<file path="src/rtl/node_pkg.sv">
// Shared definitions for the node-sharing arbiter slice.
// State encodings and widths used by the arbiter and its picker.
package node_pkg;

    localparam int WIDTH_DEF = 16;
    localparam int WD_W      = 16;

    typedef enum logic [2:0] {
        S_IDLE  = 3'd0,
        S_START = 3'd1,
        S_WAIT  = 3'd2,
        S_DONE  = 3'd3,
        S_ABORT = 3'd4
    } state_t;

endpackage

</file>
<file path="src/rtl/node_share_arbiter_rr_pick.sv">
// Round-robin priority encoder: first set request at or after ptr.
// Purely combinational; returns one-hot, index and valid.
module rr_pick
    import node_pkg::*;
#(
    parameter int NREQ = 4,
    parameter int PW   = (NREQ > 1) ? $clog2(NREQ) : 1
) (
    input  logic [NREQ-1:0] req,
    input  logic [PW-1:0]   ptr,
    output logic [NREQ-1:0] onehot,
    output logic [PW-1:0]   idx,
    output logic            valid
);

    always_comb begin
        int          j;
        logic [PW-1:0] jx;
        onehot = '0;
        idx    = '0;
        valid  = 1'b0;
        j      = 0;
        jx     = '0;
        // Walk from farthest to nearest so the nearest hit wins.
        for (int k = NREQ - 1; k >= 0; k--) begin
            j = int'(ptr) + k;
            if (j >= NREQ) j = j - NREQ;
            jx = PW'(j);
            if (req[jx]) begin
                onehot     = '0;
                onehot[jx] = 1'b1;
                idx        = jx;
                valid      = 1'b1;
            end
        end
    end

endmodule

</file>
<file path="src/rtl/node_share_arbiter.sv">
// Shares one start/ready operator node between NREQ requesters.
// Round-robin grant, operand latch, start handshake, watchdog abort.
module node_share_arbiter
    import node_pkg::*;
#(
    parameter int NREQ    = 4,
    parameter int WIDTH   = WIDTH_DEF,
    parameter int TIMEOUT = 65535
) (
    input  logic                  CLK,
    input  logic                  RST,
    input  logic [NREQ-1:0]       REQ,
    input  logic [NREQ*WIDTH-1:0] OPA,
    input  logic [NREQ*WIDTH-1:0] OPB,
    output logic [NREQ-1:0]       GNT,
    output logic [NREQ-1:0]       DONE,
    output logic                  ERR,
    output logic [WIDTH-1:0]      RES_OUT,
    output logic                  BUSY,
    output logic                  N_RST,
    output logic                  N_ST,
    output logic [WIDTH-1:0]      N_IN0,
    output logic [WIDTH-1:0]      N_IN1,
    input  logic                  N_RD,
    input  logic [WIDTH-1:0]      N_RES
);

    localparam int PW = (NREQ > 1) ? $clog2(NREQ) : 1;
    localparam logic [WD_W-1:0] WD_LAST = WD_W'(TIMEOUT - 1);

    state_t            state;
    state_t            state_nxt;
    logic [PW-1:0]     ptr;
    logic [PW-1:0]     win;
    logic [PW-1:0]     ptr_adv;
    logic [NREQ-1:0]   gnt_q;
    logic [WD_W-1:0]   wd;
    logic              rd_q;
    logic              n_st_q;
    logic [WIDTH-1:0]  res_q;
    logic [WIDTH-1:0]  in0_q;
    logic [WIDTH-1:0]  in1_q;
    logic [NREQ-1:0]   pk_oh;
    logic [PW-1:0]     pk_idx;
    logic              pk_vld;
    logic              wd_hit;
    logic              rd_rise;

    rr_pick #(
        .NREQ (NREQ),
        .PW   (PW)
    ) u_pick (
        .req    (REQ),
        .ptr    (ptr),
        .onehot (pk_oh),
        .idx    (pk_idx),
        .valid  (pk_vld)
    );

    assign wd_hit  = (wd == WD_LAST);
    assign rd_rise = N_RD & ~rd_q;
    assign ptr_adv = (int'(win) == NREQ - 1) ? '0 : win + 1'b1;

    always_comb begin
        state_nxt = state;
        unique case (state)
            S_IDLE: begin
                if (pk_vld && N_RD) state_nxt = S_START;
            end
            S_START: begin
                if (n_st_q && !N_RD) state_nxt = S_WAIT;
                else if (wd_hit)     state_nxt = S_ABORT;
            end
            S_WAIT: begin
                // A finished result beats a simultaneous watchdog expiry.
                if (rd_rise)     state_nxt = S_DONE;
                else if (wd_hit) state_nxt = S_ABORT;
            end
            S_DONE:  state_nxt = S_IDLE;
            S_ABORT: state_nxt = S_IDLE;
            default: state_nxt = S_IDLE;
        endcase
    end

    always_ff @(posedge CLK) begin
        if (RST) begin
            state  <= S_IDLE;
            ptr    <= '0;
            win    <= '0;
            gnt_q  <= '0;
            rd_q   <= 1'b1;
            n_st_q <= 1'b0;
            wd     <= '0;
            res_q  <= '0;
            in0_q  <= '0;
            in1_q  <= '0;
        end else begin
            state  <= state_nxt;
            rd_q   <= N_RD;
            n_st_q <= (state == S_START) && (state_nxt == S_START);
            if (state_nxt != state)
                wd <= '0;
            else if (state == S_START || state == S_WAIT)
                wd <= wd + 1'b1;
            if (state == S_IDLE && state_nxt == S_START) begin
                gnt_q <= pk_oh;
                win   <= pk_idx;
                in0_q <= OPA[int'(pk_idx)*WIDTH +: WIDTH];
                in1_q <= OPB[int'(pk_idx)*WIDTH +: WIDTH];
            end
            if (state == S_WAIT && state_nxt == S_DONE)
                res_q <= N_RES;
            if (state_nxt == S_ABORT)
                res_q <= '0;
            if (state == S_DONE || state == S_ABORT) begin
                gnt_q <= '0;
                ptr   <= ptr_adv;
            end
        end
    end

    assign GNT     = gnt_q;
    assign DONE    = (state == S_DONE || state == S_ABORT) ? gnt_q : '0;
    assign ERR     = (state == S_ABORT);
    assign BUSY    = (state != S_IDLE);
    assign N_RST   = RST | (state == S_ABORT);
    assign N_ST    = n_st_q;
    assign N_IN0   = in0_q;
    assign N_IN1   = in1_q;
    assign RES_OUT = res_q;

endmodule
</file>
<file path="config.mk">
export PLATFORM = asap7
export DESIGN_NAME = node_share_arbiter
export DESIGN_NICKNAME = d
export VERILOG_FILES = /design/src/rtl/node_pkg.sv /design/src/rtl/node_share_arbiter_rr_pick.sv /design/src/rtl/node_share_arbiter.sv
export SDC_FILE = /design/constraint.sdc
export NUM_CORES = 1
export LEC_CHECK = 0
export CORE_MARGIN = 1
export CORE_UTILIZATION = 58
export CORNER = WC
export CTS_CLUSTER_DIAMETER = 10
export DETAILED_ROUTE_END_ITERATION = 8
export DONT_BUFFER_PORTS = 1
export GPL_TIMING_DRIVEN = 0
export PLACE_DENSITY = 0.83
export SLEW_MARGIN = 10
export SYNTH_ARGS = -nofsm -noshare
export SYNTH_HDL_FRONTEND = slang
export SYNTH_SLANG_ARGS = --single-unit
</file>
<file path="constraint.sdc">
# times in ps, capacitances in fF
create_clock -name CLK -period 500 [get_ports CLK]
set_clock_uncertainty 10 [all_clocks]
set_input_delay 50 -clock CLK [delete_from_list [all_inputs] [get_ports CLK]]
set_output_delay 50 -clock CLK [all_outputs]
set_load 2 [all_outputs]
</file>
==> flow_results.org, run 1 <==
** Synthesis
- In the post-synthesis netlist, the biggest area contributors are DFFHQNx1_ASAP7_75t_R (32%), OA211x2_ASAP7_75t_R (11%), AND2x2_ASAP7_75t_R (9.5%), AO21x1_ASAP7_75t_R (6.0%), BUFx2_ASAP7_75t_R (4.8%).
- Fraction of the yosys area taken by sequential cells :: 0.321
- Counting flops and latches in the post-synthesis netlist gives 77.
- Synthesis produced a netlist whose cell count is between 500 and 600.
- After synthesis the cells add up to 69.9 um^2.
- Number of warning messages in the yosys log :: 1
- Portion of synthesized cell area occupied by the leading cell type :: 0.321
- Counting every net in the synthesized netlist gives roughly 730.
- Yosys instantiated no cell more often than DFFHQNx1_ASAP7_75t_R.
- Top cells by count, synth :: DFFHQNx1_ASAP7_75t_R (77), AND2x2_ASAP7_75t_R (76), INVx1_ASAP7_75t_R (68)
- A synthesized cell averages 0.120 um^2.
- Ys flop type :: DFFHQNx1_ASAP7_75t_R
- For this run, asynchronously set or reset flops after synthesis account for 0.
- Of all cell types, the one taking the most synthesized area is DFFHQNx1_ASAP7_75t_R.
- Counting distinct cell types in the post-synthesis netlist gives 36.

** Clock tree
- Inserted Clock Buffers :: 9
- The clock reaches the later pin of the worst-skew pair after 92 ps.
- In this run the number of H-tree levels came out at 3.
- Clk slew on worst S/H paths :: 36 ps
- TritonCTS built the clock tree.
- Maximum clock path buffer count :: 2
- The clock net in this run drives a total of 77 sinks.
- The tree is rooted in a BUFx4_ASAP7_75t_R.

** Min path
- Hold Path Depth :: 4
- Startpoint of the lowest-slack hold path :: N_RD
- The worst hold path terminates at N_ST.
- Type of the worst min-delay path :: input port to flop

** Pwr
- Of the total power, registers draw 0.470.
- Relative contribution of combinational cells to total power :: 0.233
- For this design the total switching power over the nets is 91.4 uW.
- Switch share :: 0.274
- Summed over all cells, the static leakage comes to 1.06 uW.
- Total Power Consumption :: roughly 330 uW
- Clock power frac :: 0.296
- Peak VDD IR :: 2550 uV
- Internal portion of total power :: 241 uW
- Power density of the placed cells :: 4200 mW/mm^2

** Floorplanning
- From left edge to right edge, the die measures 13.0 um.
- Floorplan row count :: 40
- Die Footprint :: between 150 and 200 um^2
- For this configuration, the core starts out at a cell density of 0.593.
- From bottom edge to top edge, the die measures 13.0 um.
- The total area inside the core boundary comes to 118 um^2.
- Total I/O pin count :: 211

** Timing
- Total of endpoints with negative setup slack in the final report :: 0
- The final hold violation count was 0.
- Fmax :: 2040 MHz
- The worst pin sits at a relative slew slack of 0.635.
- Post-route fraction of the period consumed by the critical path :: 0.979
- For the pin with the worst max-slew slack, the measured transition is 117 ps.
- Crit path setup slack, layout :: 10.4 ps
- The number of pins with negative max-slew slack in the final report came to 0.
- The clock period could shrink to 490 ps.
- Worst hold margin :: 5.95 ps

** Critical path
- In this run the critical register-to-register path is captured at RES_OUT[6].
- Setup slack on the worst reg-to-reg path comes out at 10 ps.
- STA classifies the critical path startpoint as a flop.
- Path type of the worst setup path :: flop to flop
- Reg-to-reg startpoint :: wd[5]
- At the worst endpoint, the required time is 581 ps.
- In this run the worst path has a maximum fanout of 10.
- For the worst flop-to-flop path, the logic depth is 8.
- For the worst setup path, the data arrival time is 571 ps.
- Critical Path Sink Type :: flop

** Layout
- In the final layout, the share of cells above drive strength 1 is 0.523.
- The final layout contains just over 800 nets.
- Number of antenna cells inserted :: 0
- Reg area :: 22.5 um^2
- Number of fill cells :: 593
- The multi-input combinational cells in the finished layout cover a total of 39.2 um^2.
- Synth-to-Final Area Change :: 13.7%

** Job
- The tool flagged a number of max-cap violations equal to 0.

** Detailed routing
- Average wire per standard cell :: 2.17 um
- For this block, the initial DRC count from the detailed router was ~110.
- Across all layers, the routed design uses approximately 5600 vias.
- Using the TritonRoute via totals, the vias-per-cell ratio works out to 7.42.
- The routed design has approximately 1600 um of wire.
- For this run, the detailed router's first-pass iteration total came to 4.
- The count of nets left with antenna violations once routing finished came out at 0.
- Remaining routing DRC violations :: 0

** Status
- The flow ran to the end, and the final reports show no timing, DRC or antenna violations.

** Placed design
- Place WS :: -1.48 ps
- Routability cong. :: slightly below 0.6
- After legalization and detailed placement, the total HPWL measured 1220 um.
- Count of port buffers added during placement :: 0

** Global route
- The via count of the first global-routing pass is 5392.
- Remaining global-route overflow :: 0
- Across every metal layer, demand over resource in global routing totals 0.113.
- The first global-routing pass estimated around 2500 um of wire.
- Entering global routing, the biggest net connects 14 pins.
## state kept, by name, summed over array words and instances, names as in the netlist
signal / flops
N_IN0: 16
state: 3
rd_q: 1
win: 2
RES_OUT: 16
N_IN1: 16
ptr: 2
wd: 16
N_ST: 1
GNT: 4
## worst max-delay path by stage
stage / endpoint / startpoint
3_3_place_gp: N_IN1[3] / ptr[1]
3_5_place_dp: wd[10] / wd[7]
6_report: RES_OUT[6] / wd[5]
5_1_grt: RES_OUT[11] / wd[5]
2_1_floorplan: wd[11] / state[1]
4_1_cts: wd[10] / wd[4]
## metal layers
metal	up-vias	track usage	wire [um]
M7	-	0	0
M6	0	0	0
M5	0	0.0504	129
M4	138	0.0589	208
M3	454	0.231	766
M2	2813	0.214	525
M1	2165	-	-
## worst max-delay path, cell delays in order, from the launching register on
cell and delay (ps):
DFFHQNx1_ASAP7_75t_R 101, OR3x1_ASAP7_75t_R 64, OR5x1_ASAP7_75t_R 100, NOR2x2_ASAP7_75t_R 30, NAND3x1_ASAP7_75t_R 28, AND2x4_ASAP7_75t_R 40, BUFx6f_ASAP7_75t_R 32, OA211x2_ASAP7_75t_R 53
BUFx3_ASAP7_75t_R 29
## what timing repair did
item	in CTS	in global routing
hold endpoints to repair	32	4
setup buffers	3	2
resized for setup	1	3
hold buffers	66	1
endpoints found under the setup margin	25	24
## layout by cell type (no fill, tap or decap), types with 2 or more instances in the layout
master	n
OR3x1_ASAP7_75t_R	15
OR5x1_ASAP7_75t_R	3
NAND3x1_ASAP7_75t_R	2
INVx1_ASAP7_75t_R	67
AO222x2_ASAP7_75t_R	8
INVx3_ASAP7_75t_R	3
AO21x1_ASAP7_75t_R	48
BUFx3_ASAP7_75t_R	18
BUFx6f_ASAP7_75t_R	4
OR2x2_ASAP7_75t_R	7
BUFx4_ASAP7_75t_R	9
BUFx2_ASAP7_75t_R	116
AOI221x1_ASAP7_75t_R	5
OA211x2_ASAP7_75t_R	63
OA21x2_ASAP7_75t_R	24
OAI21x1_ASAP7_75t_R	8
AND3x1_ASAP7_75t_R	19
AND2x2_ASAP7_75t_R	76
NOR2x1_ASAP7_75t_R	17
DFFHQNx1_ASAP7_75t_R	77
NOR2x2_ASAP7_75t_R	2
BUFx10_ASAP7_75t_R	3
AO221x1_ASAP7_75t_R	19
NAND2x1_ASAP7_75t_R	23
AOI21x1_ASAP7_75t_R	12
XOR2x2_ASAP7_75t_R	7
## per-stage QoR
step                 util  area (um^2)  cells  TNS (ps)
floorplan               -         69.9    583         0
global placement    0.613         72.2    663         0
detailed placement  0.613         72.2    663     -2.09
CTS                 0.672         79.2    748         0
global route        0.674         79.4    751     -3.28
finish              0.674         79.4    751         0
## logic make-up (layout without fill, tap and decap cells)
group / Yosys count / after routing / synth area share
AO/OA/AOI/OAI: 189 / 189 / 0.312
AND/OR/NAND/NOR: 174 / 174 / 0.227
buffers and inverters: 134 / 222 / 0.119
flip-flops: 77 / 77 / 0.321
XOR/XNOR: 9 / 9 / 0.0209
## power by group through the flow
stage               sequential (uW)  clock (uW)  combinational, uW
floorplan                       162           0               62.4
CTS                             157        99.4               76.9
finish                          157        98.8               77.8
detailed placement              163           0               69.4
global placement                163           0               68.7
global route                    157         103               81.3
## cell type report
cell class,count,share of cell area
inverter,68,0.0376
sequential,77,0.283
tap,80,0.0294
timing repair buffer,72,0.0663
multi-input combinational,372,0.493
clock inverter,4,0.00404
buffer,66,0.0674
clock buffer,12,0.0193
Note: power is estimated with default switching activity, not from simulation.
==> run 2: changes to the inputs <==
--- a/config.mk
+++ b/config.mk
@@ -5,6 +5,7 @@
 export SDC_FILE = /design/constraint.sdc
 export NUM_CORES = 1
 export LEC_CHECK = 0
+export ABC_AREA = 1
 export CORE_MARGIN = 1
 export CORE_UTILIZATION = 58
 export CORNER = WC
==> run 2 against run 1 <==
Net effect: the run now ends with negative hold slack, negative setup slack unresolved; cell count grew 53%; synthesized cell count grew 27%; flip-flop and latch count is the same; synthesized area rose by 25%; maximum frequency shrank 10%; count of clock-buffer cells in the layout down 2; combinational power up 86%.
==> flow_results.org, run 2 <==
** Detailed routing
- In the routed layout, each cell is associated on average with a via count of 7.32.
- M4 routed wirelength :: 374 um
- Dividing the detail-routed wire length by the instance count gives 2.43 um.
- Post-detailed-route count of antenna-violating nets :: 0
- The routed layout has 8414 vias.
- Overall routed net length :: 2800 um
- After the first detailed-routing iteration, the DRC count stood at 142.
- Highest routing layer actually used :: M7
- Wire segments on M3 add up to 1440 um in the final route.
- Remaining routing DRC violations :: 0
- For this block, wires on M2 add up to around 800 um.
- Drt first pass iters :: 4

** Synthesis
- The share of the Yosys chip area taken by registers is 0.258.
- Averaged over all synthesized cells, the footprint is 0.117 um^2.
- After synthesis, the share of flip-flops with an asynchronous set or reset is 0.
- The synthesized design contains 77 register bits.
- The share of synthesized area in the top cell type comes to 0.258.
- Sorting the synthesized cells by how often they occur yields AOI21x1_ASAP7_75t_R (102), INVx1_ASAP7_75t_R (86), DFFHQNx1_ASAP7_75t_R (77).
- The number of nets handed over by synthesis was 893.
- Mapped Cells :: 742
- Synth cell types :: 32
- In the synthesized netlist the dominant register cell turns out to be DFFHQNx1_ASAP7_75t_R.
- Top cell type by total area after synthesis :: DFFHQNx1_ASAP7_75t_R
- The most common cell in the synthesized netlist is AOI21x1_ASAP7_75t_R.
- By area the synthesized netlist is led by DFFHQNx1_ASAP7_75t_R (26%), AOI21x1_ASAP7_75t_R (14%), OAI21x1_ASAP7_75t_R (9.5%), NOR2x1_ASAP7_75t_R (7.5%), AND3x1_ASAP7_75t_R (6.8%).
- Netlist Area Pre-Place :: 87.2 um^2
- For this run, the number of Yosys warnings is 1.

** Floorplanning
- Total I/O pin count :: 211
- Vertical die dimension :: 14.3 um
- The floorplan step defined a core boundary enclosing 148 um^2.
- Floorplan row count :: 45
- The floorplan step defined a die boundary enclosing 203 um^2.
- Floorplan die width :: 14.3 um
- Initial Utilization :: 0.588

** Layout
- Of the cells placed in the final design, the portion with a size suffix greater than 1 is 0.444.
- Post-route cell area :: around 120 um^2
- Commonest non-fill, non-tap cells in the layout :: BUFx2_ASAP7_75t_R (291), AOI21x1_ASAP7_75t_R (102), INVx1_ASAP7_75t_R (82), DFFHQNx1_ASAP7_75t_R (77), NOR2x1_ASAP7_75t_R (73)
- Compared with the post-synthesis result, the final layout area differs by 34.4%.
- In the final layout, flip-flops and latches occupy 22.5 um^2.
- Area of combinational cells with multiple inputs :: 56.2 um^2
- In the final design database the tool counted 1206 nets.
- The filler cells instantiated in the layout total 565.
- The library cell used most frequently in the layout, excluding fill and tap cells, is BUFx2_ASAP7_75t_R.
- The number of antenna diodes in the final layout is 0.

** Pwr
- IR analysis of the VDD net gives a maximum drop of 1840 uV.
- In this run the power spent charging and discharging nets is 144 uW.
- Switch share :: 0.361
- Leak pwr :: 1.52 uW
- Cell internal power was estimated by the tool at 254 uW.
- Of the total power, registers draw 0.397.
- Power spread over the standard cell area amounts to 3410 mW/mm^2.
- The share of total power dissipated in combinational logic is 0.362.
- Of the total power, the clock network draws 0.241.

** Clock tree
- Inserted Clock Buffers :: 9
- The cell sitting at the root of the clock tree is a BUFx4_ASAP7_75t_R.
- Maximum clock path buffer count :: 2
- After clock tree synthesis, the clock-pin slew on the worst setup and hold paths is between 40 and 50 ps.
- Clock latency on the worst-skew pair, taken at its later pin, is 99 ps.
- Level count of the clock H-tree :: 3
- TritonCTS built the clock tree.
- Number of clock sinks :: 77

** Global route
- Global routing finished with a remaining overflow of 0.
- In the global route stage, overall resource usage came out at 0.141.
- Vias in the first global route :: ~7400
- The first global-routing pass estimated around 3700 um of wire.
- Pin count of the biggest net entering global routing :: 16

** Status
- Violations in the final reports :: negative hold slack, negative setup slack
- Status :: complete, but fails checks

** Critical path
- Max FO, Critical Path :: 10
- The worst register-to-register path has a setup slack of -47 ps.
- The setup path with the least slack is of type flop to flop.
- Data required time at the worst endpoint :: roughly 560 ps
- Reg2reg path depth :: 14
- Critical Path Sink Type :: flop
- In this run the critical register-to-register path is launched from ptr[0].
- Arrival time reported for the critical path endpoint :: 610 ps
- STA classifies the critical path startpoint as a flop.
- Crit Reg-Reg Endpoint :: N_IN1[2]

** Timing
- Max Slew Vio Count :: 0
- For the pin with the worst max-slew slack, the measured transition is 110 ps.
- Once routing completed, OpenROAD measured the worst setup slack at -46.6 ps.
- Setup repair after global routing could not meet its margin everywhere.
- In this run the tightest slew margin relative to its limit is 0.658.
- Setup violations remaining at the end of the flow were counted as 33.
- Fmax :: 1830 MHz
- In the finished design, the share of the clock period the worst path needs comes to 1.09.
- On the final layout, the worst hold slack is -1.67 ps.
- Fin. Hold Viols :: 2
- The routed design could run at a clock period as short as 547 ps.

** Placed design
- Count of port buffers added during placement :: 0
- At the placement stage, the worst setup path has a slack of -73.6 ps.
- Summed over all nets, the half-perimeter wirelength after detailed placement is about 1700 um.
- Routability cong. :: 0.591
- The placed instances occupy a cell area of 90.1 um^2.

** Min path
- The worst hold path terminates at N_IN0[4].
- Type of the worst min-delay path :: input port to flop
- Hold Path Depth :: 4
- Startpoint of the lowest-slack hold path :: OPA[4]

** Job
- Max Cap Viol :: 0
## run 2: changes by cell type in the layout (fill, tap and decap cells not counted), sizes merged, moves of 19 or more
cell and delta:
AND2 -38, AND3 +48, AO221 -19, AOI21 +90, OAI21 +63, BUF +203
NAND2 +37, OA211 -63, INV +25, NOR2 +64
## run 2: cells by family after synthesis
group / after synthesis / synth area share
AOI/OAI and AO/OA: 240 / 0.313
xor gates and xnor gates: 13 / 0.0239
buffers and inverters: 135 / 0.106
DFF: 77 / 0.258
and+or+nand+nor: 277 / 0.300
## run 2: worst max-delay path by stage
stage / startpoint / endpoint / slack, ps / cells after the start
4_1_cts: ptr[0] / N_IN0[13] / -23 / 14
3_3_place_gp: ptr[0] / N_IN1[7] / -67 / 10
6_report: ptr[0] / N_IN1[2] / -47 / 14
3_5_place_dp: ptr[0] / N_IN0[9] / -74 / 10
2_1_floorplan: ptr[0] / N_IN0[0] / -24 / 12
5_1_grt: ptr[0] / N_IN0[0] / -57 / 13
## run 2: area by class of cell
type,count,share of cell area
inverters,93,0.0370
multi-input cells,531,0.480
plain buffers,42,0.0508
repair buffers,301,0.201
clock inverters,6,0.00921
flip-flops and latches,77,0.192
clock buffers,10,0.00884
well taps,90,0.0224
## run 2: power by group through the flow
stage | clock [uW] | sequential, uW | combinational [uW]
3_3_place_gp | 0 | 164 | 98.3
3_5_place_dp | 0 | 165 | 99.8
6_report | 96.4 | 159 | 145
2_1_floorplan | 0 | 164 | 89.1
5_1_grt | 101 | 159 | 149
4_1_cts | 94.4 | 158 | 129
## run 2: layer usage
metal	track usage	up-vias
M7	0	-
M6	0	4
M5	0.0514	4
M4	0.0489	180
M3	0.294	831
M2	0.291	4317
M1	-	3078
## run 2: critical path: stages (launching register included)
cell	delay, ps
DFFHQNx1_ASAP7_75t_R	89
BUFx12_ASAP7_75t_R	52
BUFx12f_ASAP7_75t_R	35
NAND3x1_ASAP7_75t_R	35
NAND2x1_ASAP7_75t_R	22
NOR2x1_ASAP7_75t_R	28
AOI21x1_ASAP7_75t_R	22
BUFx6f_ASAP7_75t_R	35
BUFx6f_ASAP7_75t_R	28
NOR2x2_ASAP7_75t_R	24
BUFx6f_ASAP7_75t_R	41
OAI21x1_ASAP7_75t_R	19
AOI21x1_ASAP7_75t_R	25
NOR2x1_ASAP7_75t_R	31
AOI21x1_ASAP7_75t_R	20
## run 2: per-stage QoR
stage               std cells   util  power (uW)  hold slack [ps]  TNS (ps)
global route             1150  0.790         409            -3.12     -1635
detailed placement        832  0.608         264             59.2     -2622
global placement          832  0.608         263             58.3     -2220
floorplan                 742      -         253             56.6      -479
CTS                      1068  0.743         382            -6.31      -635
finish                   1150  0.790         399            -1.67     -1227
## run 2: repair_timing
item                                    in CTS  in global routing
endpoints found under the hold margin       58                 31
hold buffers                               179                 70
resized for setup                           36                 26
cloned                                       1                  4
pin swaps                                   21                 18
endpoints found under the setup margin      47                 51
setup buffers                               40                  8
